<file path="config.mk">
export PLATFORM = asap7
export DESIGN_NAME = keypad_entry_ctrl
export DESIGN_NICKNAME = d
export VERILOG_FILES = /design/src/rtl/keypad_entry_ctrl.sv
export SDC_FILE = /design/constraint.sdc
export NUM_CORES = 1
export LEC_CHECK = 0
export BUFFER_PORTS_ARGS = -buffer_cell BUFx2_ASAP7_75t_R
export CAP_MARGIN = 20
export CELL_PAD_IN_SITES_DETAIL_PLACEMENT = 1
export CELL_PAD_IN_SITES_GLOBAL_PLACEMENT = 1
export CORE_ASPECT_RATIO = 0.7
export CORE_MARGIN = 1
export CORE_UTILIZATION = 25
export CORNER = BC
export DETAILED_ROUTE_END_ITERATION = 6
export PLACE_DENSITY_LB_ADDON = 0.15
export REMOVE_ABC_BUFFERS = 1
export SYNTH_ARGS = -nofsm -noshare
export SYNTH_HDL_FRONTEND = slang
export SYNTH_SLANG_ARGS = --single-unit
</file>
<file path="constraint.sdc">
# times in ps, capacitances in fF
create_clock -name CLK -period 500 [get_ports CLK]
set_input_delay 25 -clock CLK [delete_from_list [all_inputs] [get_ports CLK]]
set_output_delay 25 -clock CLK [all_outputs]
set_load 2 [all_outputs]
</file>
<file path="src/rtl/keypad_entry_ctrl.sv">
// Keypad entry sequencer: debounces presses, waits for a release, builds a BCD entry and commits it.
// Optional: define KEYPAD_AUTO_COMMIT_EN to commit automatically when the buffer fills.
module keypad_entry_ctrl #(
  parameter int DIGITS  = 4,
  parameter int DEB_CYC = 4,
  parameter int REL_CYC = 4
) (
  input  logic                  CLK,
  input  logic                  RESET_N,
  input  logic                  V_IN,
  input  logic [3:0]            N_IN,
  output logic                  KEY_STB,
  output logic [3:0]            KEY_CODE,
  output logic [4*DIGITS-1:0]   ENTRY,
  output logic [3:0]            COUNT,
  output logic                  OVF,
  output logic [4*DIGITS-1:0]   RESULT,
  output logic [3:0]            RESULT_CNT,
  output logic                  DONE
);

  localparam int         EW       = 4 * DIGITS;
  localparam logic [3:0] DIGITS_W = 4'(DIGITS);
  localparam logic [7:0] DEB_LAST = 8'(DEB_CYC - 1);
  localparam logic [7:0] REL_W    = 8'(REL_CYC);

`ifdef KEYPAD_AUTO_COMMIT_EN
  localparam bit AUTO_COMMIT = 1'b1;
`else
  localparam bit AUTO_COMMIT = 1'b0;
`endif

  typedef enum logic [1:0] {IDLE, DEBOUNCE, PRESS, WAIT_REL} state_e;

  state_e          state_q, state_d;
  logic [3:0]      pend_q, pend_d;
  logic [7:0]      deb_q, deb_d;
  logic [7:0]      rel_q, rel_d;
  logic            key_stb_q, key_stb_d;
  logic [3:0]      key_code_q, key_code_d;
  logic [EW-1:0]   entry_q, entry_d;
  logic [3:0]      count_q, count_d;
  logic            ovf_q, ovf_d;
  logic [EW-1:0]   result_q, result_d;
  logic [3:0]      result_cnt_q, result_cnt_d;
  logic            done_q, done_d;
  logic [EW-1:0]   entry_shift;

  assign entry_shift = (entry_q << 4) | EW'(pend_q);

  always_comb begin
    // NOTE: every _d gets a default before the case so no path can infer a latch.
    state_d      = state_q;
    pend_d       = pend_q;
    deb_d        = deb_q;
    rel_d        = rel_q;
    key_stb_d    = 1'b0;
    key_code_d   = key_code_q;
    entry_d      = entry_q;
    count_d      = count_q;
    ovf_d        = ovf_q;
    result_d     = result_q;
    result_cnt_d = result_cnt_q;
    done_d       = 1'b0;

    case (state_q)
      IDLE: begin
        if (V_IN) begin
          pend_d  = N_IN;
          deb_d   = 8'd1;
          state_d = DEBOUNCE;
        end
      end
      DEBOUNCE: begin
        if (!V_IN || N_IN != pend_q) begin
          state_d = IDLE;
        end else begin
          deb_d = deb_q + 8'd1;
          if (deb_q == DEB_LAST) state_d = PRESS;
        end
      end
      PRESS: begin
        state_d = WAIT_REL;
        rel_d   = 8'd0;
        // Codes 12-15 take no action and leave KEY_CODE alone.
        if (pend_q <= 4'd11) begin
          key_stb_d  = 1'b1;
          key_code_d = pend_q;
        end
        if (pend_q < 4'd10) begin
          if (count_q < DIGITS_W) begin
            entry_d = entry_shift;
            count_d = count_q + 4'd1;
            if (AUTO_COMMIT && count_q == DIGITS_W - 4'd1) begin
              result_d     = entry_shift;
              result_cnt_d = DIGITS_W;
              done_d       = 1'b1;
              entry_d      = '0;
              count_d      = 4'd0;
            end
          end else begin
            ovf_d = ~AUTO_COMMIT;
          end
        end else if (pend_q == 4'd10) begin
          entry_d = '0;
          count_d = 4'd0;
          ovf_d   = 1'b0;
        end else if (pend_q == 4'd11 && count_q != 4'd0) begin
          result_d     = entry_q;
          result_cnt_d = count_q;
          done_d       = 1'b1;
          entry_d      = '0;
          count_d      = 4'd0;
          ovf_d        = 1'b0;
        end
      end
      WAIT_REL: begin
        // A held key only restarts the release count; it never re-triggers.
        if (V_IN) begin
          rel_d = 8'd0;
        end else begin
          rel_d = rel_q + 8'd1;
          if (rel_q + 8'd1 == REL_W) state_d = IDLE;
        end
      end
      default: state_d = IDLE;
    endcase
  end

  // NOTE: state uses non-blocking assignments so every flop samples pre-edge values.
  always_ff @(posedge CLK or negedge RESET_N) begin
    if (!RESET_N) begin
      state_q      <= IDLE;
      pend_q       <= 4'd0;
      deb_q        <= 8'd0;
      rel_q        <= 8'd0;
      key_stb_q    <= 1'b0;
      key_code_q   <= 4'd0;
      entry_q      <= '0;
      count_q      <= 4'd0;
      ovf_q        <= 1'b0;
      result_q     <= '0;
      result_cnt_q <= 4'd0;
      done_q       <= 1'b0;
    end else begin
      state_q      <= state_d;
      pend_q       <= pend_d;
      deb_q        <= deb_d;
      rel_q        <= rel_d;
      key_stb_q    <= key_stb_d;
      key_code_q   <= key_code_d;
      entry_q      <= entry_d;
      count_q      <= count_d;
      ovf_q        <= ovf_d;
      result_q     <= result_d;
      result_cnt_q <= result_cnt_d;
      done_q       <= done_d;
    end
  end

  assign KEY_STB    = key_stb_q;
  assign KEY_CODE   = key_code_q;
  assign ENTRY      = entry_q;
  assign COUNT      = count_q;
  assign OVF        = ovf_q;
  assign RESULT     = result_q;
  assign RESULT_CNT = result_cnt_q;
  assign DONE       = done_q;

endmodule

</file>
* Word-level counts from Yosys, hierarchy flattened
Cells that the tools add are included.
Word-level totals: register bits 69, input port bits 7, output and inout bits 47, word-level logic and storage cells 80
Cells by class: add/sub/neg operators 3, order comparisons 3, equal/unequal tests 15, muxes and demuxes 29, bitwise logic cells 3, reduce and logical (&&, ||, !) cells 15
Operators with widths (number):
- $mux 16 | 4
- $pmux 8 s2 | 2
- $mux 8 | 3
- $add 8x1->8 const B | 2
- $mux 4 | 4
- $or 16x4->16 | 1
- $mux 1 | 10
- $mux 2 | 5
- $ne 2x2->1 const B | 5
- $reduce_and 3->1 | 3
- $eq 4x4->1 const B | 2
- $eq 8x2->1 const B | 1
- $eq 8x3->1 const B | 1
- $pmux 2 s4 | 1
- $reduce_and 4->1 | 2
- $add 4x1->4 const B | 1
- $eq 2x2->1 const B | 2
- $le 4x4->1 const B | 1
- $lt 4x3->1 const B | 1
- $lt 4x4->1 const B | 1
- $ne 4x4->1 | 1
- $reduce_and 2->1 | 2
- $reduce_bool 2->1 | 2
- $reduce_bool 4->1 | 1
- other kinds (9) | 10

* Longest topological paths before layout
Gate-level depths: netlist of the first run.
depth after elaboration 6, depth in mapped cells 8, depth with buffers taken out 5

* Least setup slack after synthesis of the first run
No wires, ideal clock.
path type register -> register, start point register count_q[3] (netlist: COUNT[3]), end point register entry_q[10] (netlist: ENTRY[10]), arrival 194.9 ps, data required time 484.7 ps, path slack 289.8 ps, cell stages (with the launch flop) 9, period minus slack after synthesis 210.2 ps, path through DFFASRHQNx1 > AND4x2 > BUFx6f > OR4x1 > AO21x1 > BUFx6f > BUFx6f > OR3x1 > OAI21x1
On the way: word-level cells in the longest chain between the ends 4, elaborated cells between the ends (all ways) 6, classes of those cells order compare: 1; eq/ne: 1; reduce/logical: 4
Ends and longest elaborated chain:
- from (decl) | RTL line 42 | logic [3:0] count_q, count_d;
- from (signal assigned) | RTL line 153 | count_q <= count_d;
- parallel branches: the longest is 3 deep, another holds $lt 4x3->1
- $reduce_and 3->1 (no source line) *
- to (signal assigned) | RTL line 152 | entry_q <= entry_d;
- to (decl) | RTL line 41 | logic [EW-1:0] entry_q, entry_d;
Every way passes the cells marked *. A chain may end at the register's enable or synchronous reset.

* Worst setup path after layout of the first run
start point register pend_q[1], end point register count_q[3] (netlist: COUNT[3])
On the way: word-level cells in the longest chain between the ends 4, elaborated cells between the ends (all ways) 9, classes of those cells order compare: 1; eq/ne: 3; mux: 2; reduce/logical: 3
Ends and longest elaborated chain:
- from (decl) | RTL line 36 | logic [3:0] pend_q, pend_d;
- from (signal assigned) | RTL line 147 | pend_q <= pend_d;
- parallel branches: the longest is 4 deep, another holds $lt 4x4->1
Parallel ways; which one is timed is not known.

==> results by group, run 1 <==
Synthesis
  • Synth Instances: 351
  • Simple-gate portion of the synthesized area: 16.6%
  • Largest family of logic cells by synthesized area: compound AO/OA/AOI/OAI gates
  • Mean Syn Cell Area: 0.145 µm²
  • Adder-cell area share of the yosys netlist: 0%
  • Synth cell types: 32
  • Synth Register Bits: 69
  • Complex-gate fraction of the synthesized area: 18.9%
  • Seq/Total Area, Yosys: 51.5%
  • Xor and xnor area share after synthesis: 2.21%
  • Post-synth ARST share: 100%
  • Synthesized cell area: 50.8 µm²
  • Ys Warns: 1
  • Ys flop type: DFFASRHQNx1

Setup path
  • CP Depth: 6
  • Worst EP arrival: 326 ps
  • Worst path slowest cell: NOR2x1
  • CP Max Fanout: 23
  • Worst reg2reg path depth: 6
  • Critical Path Max Stage Delay: 72 ps
  • Setup CP Type: reg2reg
  • Cell mode on critical path: NOR2x1
  • CP top delay family: simple AND/OR/NAND/NOR gates
  • Buf/Inv on CP: 1
  • WP data required: 541 ps
  • Cells along the critical path: OR2x2, OR5x1, BUFx3, NOR2x1, OA21x2, NOR2x1
  • Critical Path Sink Type: register
  • Startpoint types: register

Routing
  • Routed Antenna Nets: 0
  • Detail Route M4 WL: 63 µm
  • Via density: 6.15
  • First drt pass iteration count: 2
  • M3 WL: 466 µm
  • Initial DRC count: 67
  • Via count: 3,370
  • DRC: 0
  • Total wire length: 1100 µm
  • Wirelength per Cell: 2.00 µm
  • M2 Wirelength: 539 µm
  • Max Used Layer: M5

Timing
  • Clock Skews: 2.90 ps
  • Max-slew headroom: 53.0%
  • Setup Viol. Count Final: 0
  • Final worst path period share: 57.1%
  • FMAX: 3.50 GHz
  • Final Worst Setup Slack: 215 ps
  • Measured slew at the worst slew-check pin: 150 ps
  • Final Max Tran Viols: 0
  • Min cycle time layout: 285 ps
  • Setup_tns: 0 ps
  • RSZ-0062 raised after global routing: false
  • Final Hold Fails: 0

CTS
  • CTS Buffer Depth: 2
  • CTS Hold Bufs: 3
  • Cts repair resizes: 0
  • Clk sink count: 69
  • Clock slew at reported path FFs: 17 ps
  • Number of H-tree levels: 3
  • TritonCTS clock tree: done
  • Skew-Pair Late Insertion Delay: 47 ps
  • Post-CTS setup buffers: 0
  • Root buf cell: BUFx4
  • CTS Buf Count: 9

Final layout
  • Area delta synth->final: 18.8%
  • Final core utilization: 30.6%
  • Nets: 464
  • Post-route cell area: 60.3 µm²
  • Fill cells: 1,081
  • Share of cells above drive strength 1: 27.3%
  • Antenna Cells: 0
  • Commonest cells after routing, fill and taps aside: DFFASRHQNx1 (69), TIEHIx1 (69), INVx1 (61), BUFx2 (58), OR3x1 (42)
  • Final non-filler cell total: 548

Floorplanning
  • CORE AREA: 197 µm²
  • Die height: 13.9 µm
  • # rows: 43
  • I/O Pins: 54
  • Initial Util: 25.8%
  • Die Span X: 19.0 µm
  • Die area: 265 µm²

Place
  • Dpl cells: 527
  • Area of placed instances: 57.6 µm²
  • # port buffers: 53
  • Final GP Congestion: 0.520
  • Pre-CTS setup slack: 213 ps
  • DP Wirelength: 752 µm

GRT
  • First-pass GRT wire length: 1730 µm
  • GRT Overall Usage: 5.29%
  • Total grt overflow: 0
  • Pin count of the biggest net entering global routing: 70
  • Vias in the first global route: 3,226

Power
  • VDD IR max: 0.00282 V
  • Psw: 0.000294 W
  • Pint: 0.000484 W
  • Gate power share: 36.5%
  • Register share of total power: 40.9%
  • Leakage power: 27.7 nW
  • Sw Ratio: 37.8%
  • Power per cell area: 12,900 mW/mm²
  • Clock Power Share: 22.6%

Flow run
  • Maxcap violations: 0

Hold path
  • HP Class: in2reg
  • Worst hold stages: 3

Run status
  • Status: finished clean
-- Yosys cell counts (4+ instances only) --
cell	count	area, µm²
NAND2x1	8	0.700
NOR2x1	6	0.525
AOI21x1	9	1.05
XNOR2x2	5	0.802
AND2x2	6	0.525
OR2x2	6	0.525
BUFx2	25	1.82
OAI21x1	22	2.57
INVx1	61	2.67
OA21x2	25	2.55
BUFx3	4	0.350
OAI22x1	5	0.729
OR3x1	42	3.67
AND4x1	4	0.408
AO21x1	18	1.57
DFFASRHQNx1	69	26.2
AND3x1	9	0.787
OR4x1	6	0.612
-- through the flow --
step	power, W	hold slack, ps
floorplan	0.000513	8.10
global placement	0.000608	38.3
detailed placement	0.000610	38.4
CTS	0.000788	1.79
global route	0.000814	0.633
finish	0.000778	3.82
-- area by class of cell --
| cell class | instances | area, µm² | share of cell area [%] |
|---|---|---|---|
| clock buffer | 15 | 1.98 | 3.29 |
| clock inverter | 1 | 0.102 | 0.169 |
| inverter | 62 | 2.73 | 4.52 |
| multi-input combinational | 186 | 19.1 | 31.7 |
| sequential | 69 | 26.2 | 43.4 |
| tap | 86 | 2.51 | 4.16 |
| tie | 69 | 3.02 | 5.00 |
| timing repair buffer | 60 | 4.71 | 7.81 |
-- flip-flops by register name, summed over array words and instances, names as in the netlist --
| signal | count |
|---|---|
| rel_q | 8 |
| OVF | 1 |
| KEY_CODE | 4 |
| KEY_STB | 1 |
| ENTRY | 16 |
| RESULT_CNT | 4 |
| COUNT | 4 |
| deb_q | 8 |
| RESULT | 16 |
| pend_q | 4 |
| DONE | 1 |
| state_q | 2 |
-- power by group through the flow --
| stage | clock network, W | logic, W | registers (W) |
|---|---|---|---|
| global route | 0.000187 | 0.000302 | 0.000324 |
| detailed placement | 0 | 0.000285 | 0.000324 |
| finish | 0.000176 | 0.000284 | 0.000318 |
| global placement | 0 | 0.000285 | 0.000323 |
| CTS | 0.000180 | 0.000287 | 0.000320 |
| floorplan | 0 | 0.000199 | 0.000314 |
-- metal layers --
layer  global-route usage [%]  vias to the layer above
M1                          -                     1287
M2                       13.2                     1929
M3                       9.23                      120
M4                       2.10                       34
M5                       1.57                        0
M6                          0                        0
M7                          0                        -
-- worst min-delay path, stage by stage --
cell and delay [ps]:
BUFx2 10, BUFx2 14, AO21x1 15
-- cell families (layout without fill, tap and decap cells) --
kind of cell	count (synthesis)	count (layout)
AND/OR/NAND/NOR	92	92
flip-flops	69	69
buffers and inverters	95	138
XOR/XNOR	7	7
AO/OA/AOI/OAI	87	87
other	1	69
-- worst paths after layout --
kind / end / from / slack, ps
worst min register to register: ENTRY[14] / ENTRY[14] / 38
max in group asynchronous: RESULT[1] / RESET_N / 417
worst min-delay path: pend_q[0] / N_IN[0] / 4
worst max-delay path: COUNT[3] / pend_q[1] / 215
min in group asynchronous: deb_q[6] / RESET_N / 8
worst max register to register: COUNT[3] / pend_q[1] / 215
Note: power is estimated with default switching activity, not from simulation.
==> run 2, diff against run 1 <==
- clock period: 500 -> 260 ps (I/O delays scaled with it)
==> results by group, run 2 (synthesis results as in run 1) <==
Run status
  • Status: finished clean

Final layout
  • Area delta synth->final: 20.3%
  • Antenna Cells: 0 (unchanged)
  • Seq. cell area: 26.2 µm² (unchanged)
  • Fill cells: 1,072 (-0.83%)
  • Final core utilization: 31.0% (+0.39 points)
  • Commonest cells after routing, fill and taps aside: DFFASRHQNx1 (69), TIEHIx1 (69), BUFx2 (65), INVx1 (61), OR3x1 (42)
  • Nets: 476 (+2.6%)
  • Area of the multi-input gates: 19.1 µm² (unchanged)
  • Share of cells above drive strength 1: 29.1% (+1.8 points)

Timing
  • Max-slew headroom: 68.9% (+16 points)
  • Final Hold Fails: 0 (unchanged)
  • Measured slew at the worst slew-check pin: 99.6 ps (-50.8 ps)
  • Clock Skews: 2.69 ps (-0.212 ps)
  • RSZ-0062 raised after global routing: false
  • Final Worst Setup Slack: 30.0 ps (-185 ps)
  • FMAX: 4.35 GHz (+24%)
  • Final worst path period share: 88.5% (+31 points)
  • Hold WS: 2.50 ps (-1.32 ps)
  • Setup Viol. Count Final: 0 (unchanged)
  • Min cycle time layout: 230 ps (-55.4 ps)
  • Final Max Tran Viols: 0 (unchanged)

Setup path
  • Cells along the critical path: AO21x1, AO211x2, AO21x1, OR3x1, OAI21x1
  • Worst EP arrival: 263 ps (-63 ps)
  • Reg2reg end: ENTRY[4]
  • Cell mode on critical path: AO21x1
  • Worst reg2reg path depth: 5 (-1)
  • WP data required: 293 ps (-248 ps)
  • FF-to-FF setup slack: 30 ps (-185 ps)
  • Worst path slowest cell: DFFASRHQNx1
  • Critical Path Max Stage Delay: 70 ps (-2 ps)
  • Critical Path Sink Type: register
  • R2R Path Start: pend_q[3]
  • Setup CP Type: reg2reg
  • Startpoint types: register
  • CP Max Fanout: 18 (-22%)

GRT
  • Total grt overflow: 0 (unchanged)
  • First-pass GRT wire length: 1790 µm (+3.2%)
  • Pin count of the biggest net entering global routing: 37 (-47%)
  • Vias in the first global route: 3,311 (+2.6%)
  • GRT Overall Usage: 5.36% (+0.065 points)

CTS
  • Clk sink count: 69 (unchanged)
  • Root buf cell: BUFx4
  • Number of H-tree levels: 3 (unchanged)
  • TritonCTS clock tree: done
  • CTS Buf Count: 9 (unchanged)
  • CTS Buffer Depth: 2 (unchanged)
  • Skew-Pair Late Insertion Delay: 47 ps (about the same)
  • Clock slew at reported path FFs: 16 ps (about the same)
  • Post-CTS setup buffers: 0 (unchanged)

Flow run
  • Maxcap violations: 0 (unchanged)

Routing
  • Wirelength per Cell: 1.98 µm (-1.3%)
  • Via count: 3,494 (+3.7%)
  • Initial DRC count: 87 (+30%)
  • First drt pass iteration count: 2 (unchanged)
  • Total wire length: 1110 µm (+0.91%)
  • Via density: 6.24 (+1.5%)
  • Routed Antenna Nets: 0 (unchanged)
  • DRC: 0 (unchanged)

Floorplanning
  • Die Span X: 19.0 µm (unchanged)
  • # rows: 43 (unchanged)
  • Initial Util: 25.8% (unchanged)
  • Die area: 265 µm² (unchanged)
  • I/O Pins: 54 (unchanged)
  • CORE AREA: 197 µm² (unchanged)
  • Die height: 13.9 µm (unchanged)

Place
  • DP Wirelength: 779 µm (+3.6%)
  • # port buffers: 53 (unchanged)
  • Final GP Congestion: 0.517 (-0.56%)
  • Pre-CTS setup slack: 33.2 ps (-180 ps)

Power
  • Power per cell area: 24,800 mW/mm² (+92%)
  • VDD IR max: 0.00554 V (+97%)
  • Design Power: 0.00151 W (+95%)
  • Leakage power: 28.3 nW (+2.1%)

Hold path
  • HP Class: in2async
run 2: cell count changes in the layout (fill, tap and decap cells not counted):
| cell | delta |
|---|---|
| BUFx3 | +5 |
| BUFx2 | +7 |
| BUFx6f | +1 |
| BUFx16f | -1 |
run 2: metal layers:
layer  routed length (µm)  global-route usage [%]  share of wire, %
M5                     34                    1.75               3.1
M7                      0                       0                 0
M4                     55                    1.95               5.0
M3                    451                    8.81                41
M2                    566                    14.0                51
M6                      0                       0                 0
run 2: critical path, delay by kind of cell (launching register included):
kind | cells | cell delay [ps]
flops | 1 | 70
simple gates | 1 | 32
compound gates | 4 | 110
run 2: stage by stage:
stage	area, µm²	TNS [ps]	cells
3_3_place_gp	58.2	0	533
4_1_cts	61.1	0	560
6_report	61.1	0	560
2_1_floorplan	51.0	-226	386
3_5_place_dp	58.2	0	533
5_1_grt	61.1	0	560
run 2: final cells by class:
class                   instances  area share, %
well taps                      86           4.10
repair buffers                 72           8.97
multi-input cells             186           31.3
tie cells                      69           4.94
inverters                      62           4.46
clock inverters                 1          0.167
flip-flops and latches         69           42.8
clock buffers                  15           3.25
run 2: repair_timing:
action,in CTS,in global routing
endpoints found under the hold margin,38,0
gates resized for setup,0,0
hold buffers,11,0
run 2: how the worst max path moves through the flow:
stage              start        to  slack [ps]  cells past startpoint
6_report       pend_q[3]  ENTRY[4]          30                      5
5_1_grt        pend_q[3]  ENTRY[4]          23                      5
4_1_cts        pend_q[3]  ENTRY[4]          30                      5
3_5_place_dp   pend_q[3]  COUNT[2]          33                      5
3_3_place_gp   pend_q[3]  COUNT[2]          35                      5
2_1_floorplan  pend_q[1]  COUNT[3]         -18                      5
run 2: where the power goes:
| group | internal, W | leakage [nW] | switching, W |
|---|---|---|---|
| Clock | 0.000193 | 1.72 | 0.000146 |
| Combinational | 0.000264 | 19.3 | 0.000308 |
| Sequential | 0.000486 | 7.24 | 0.000118 |
| Total | 0.000943 | 28.3 | 0.000571 |
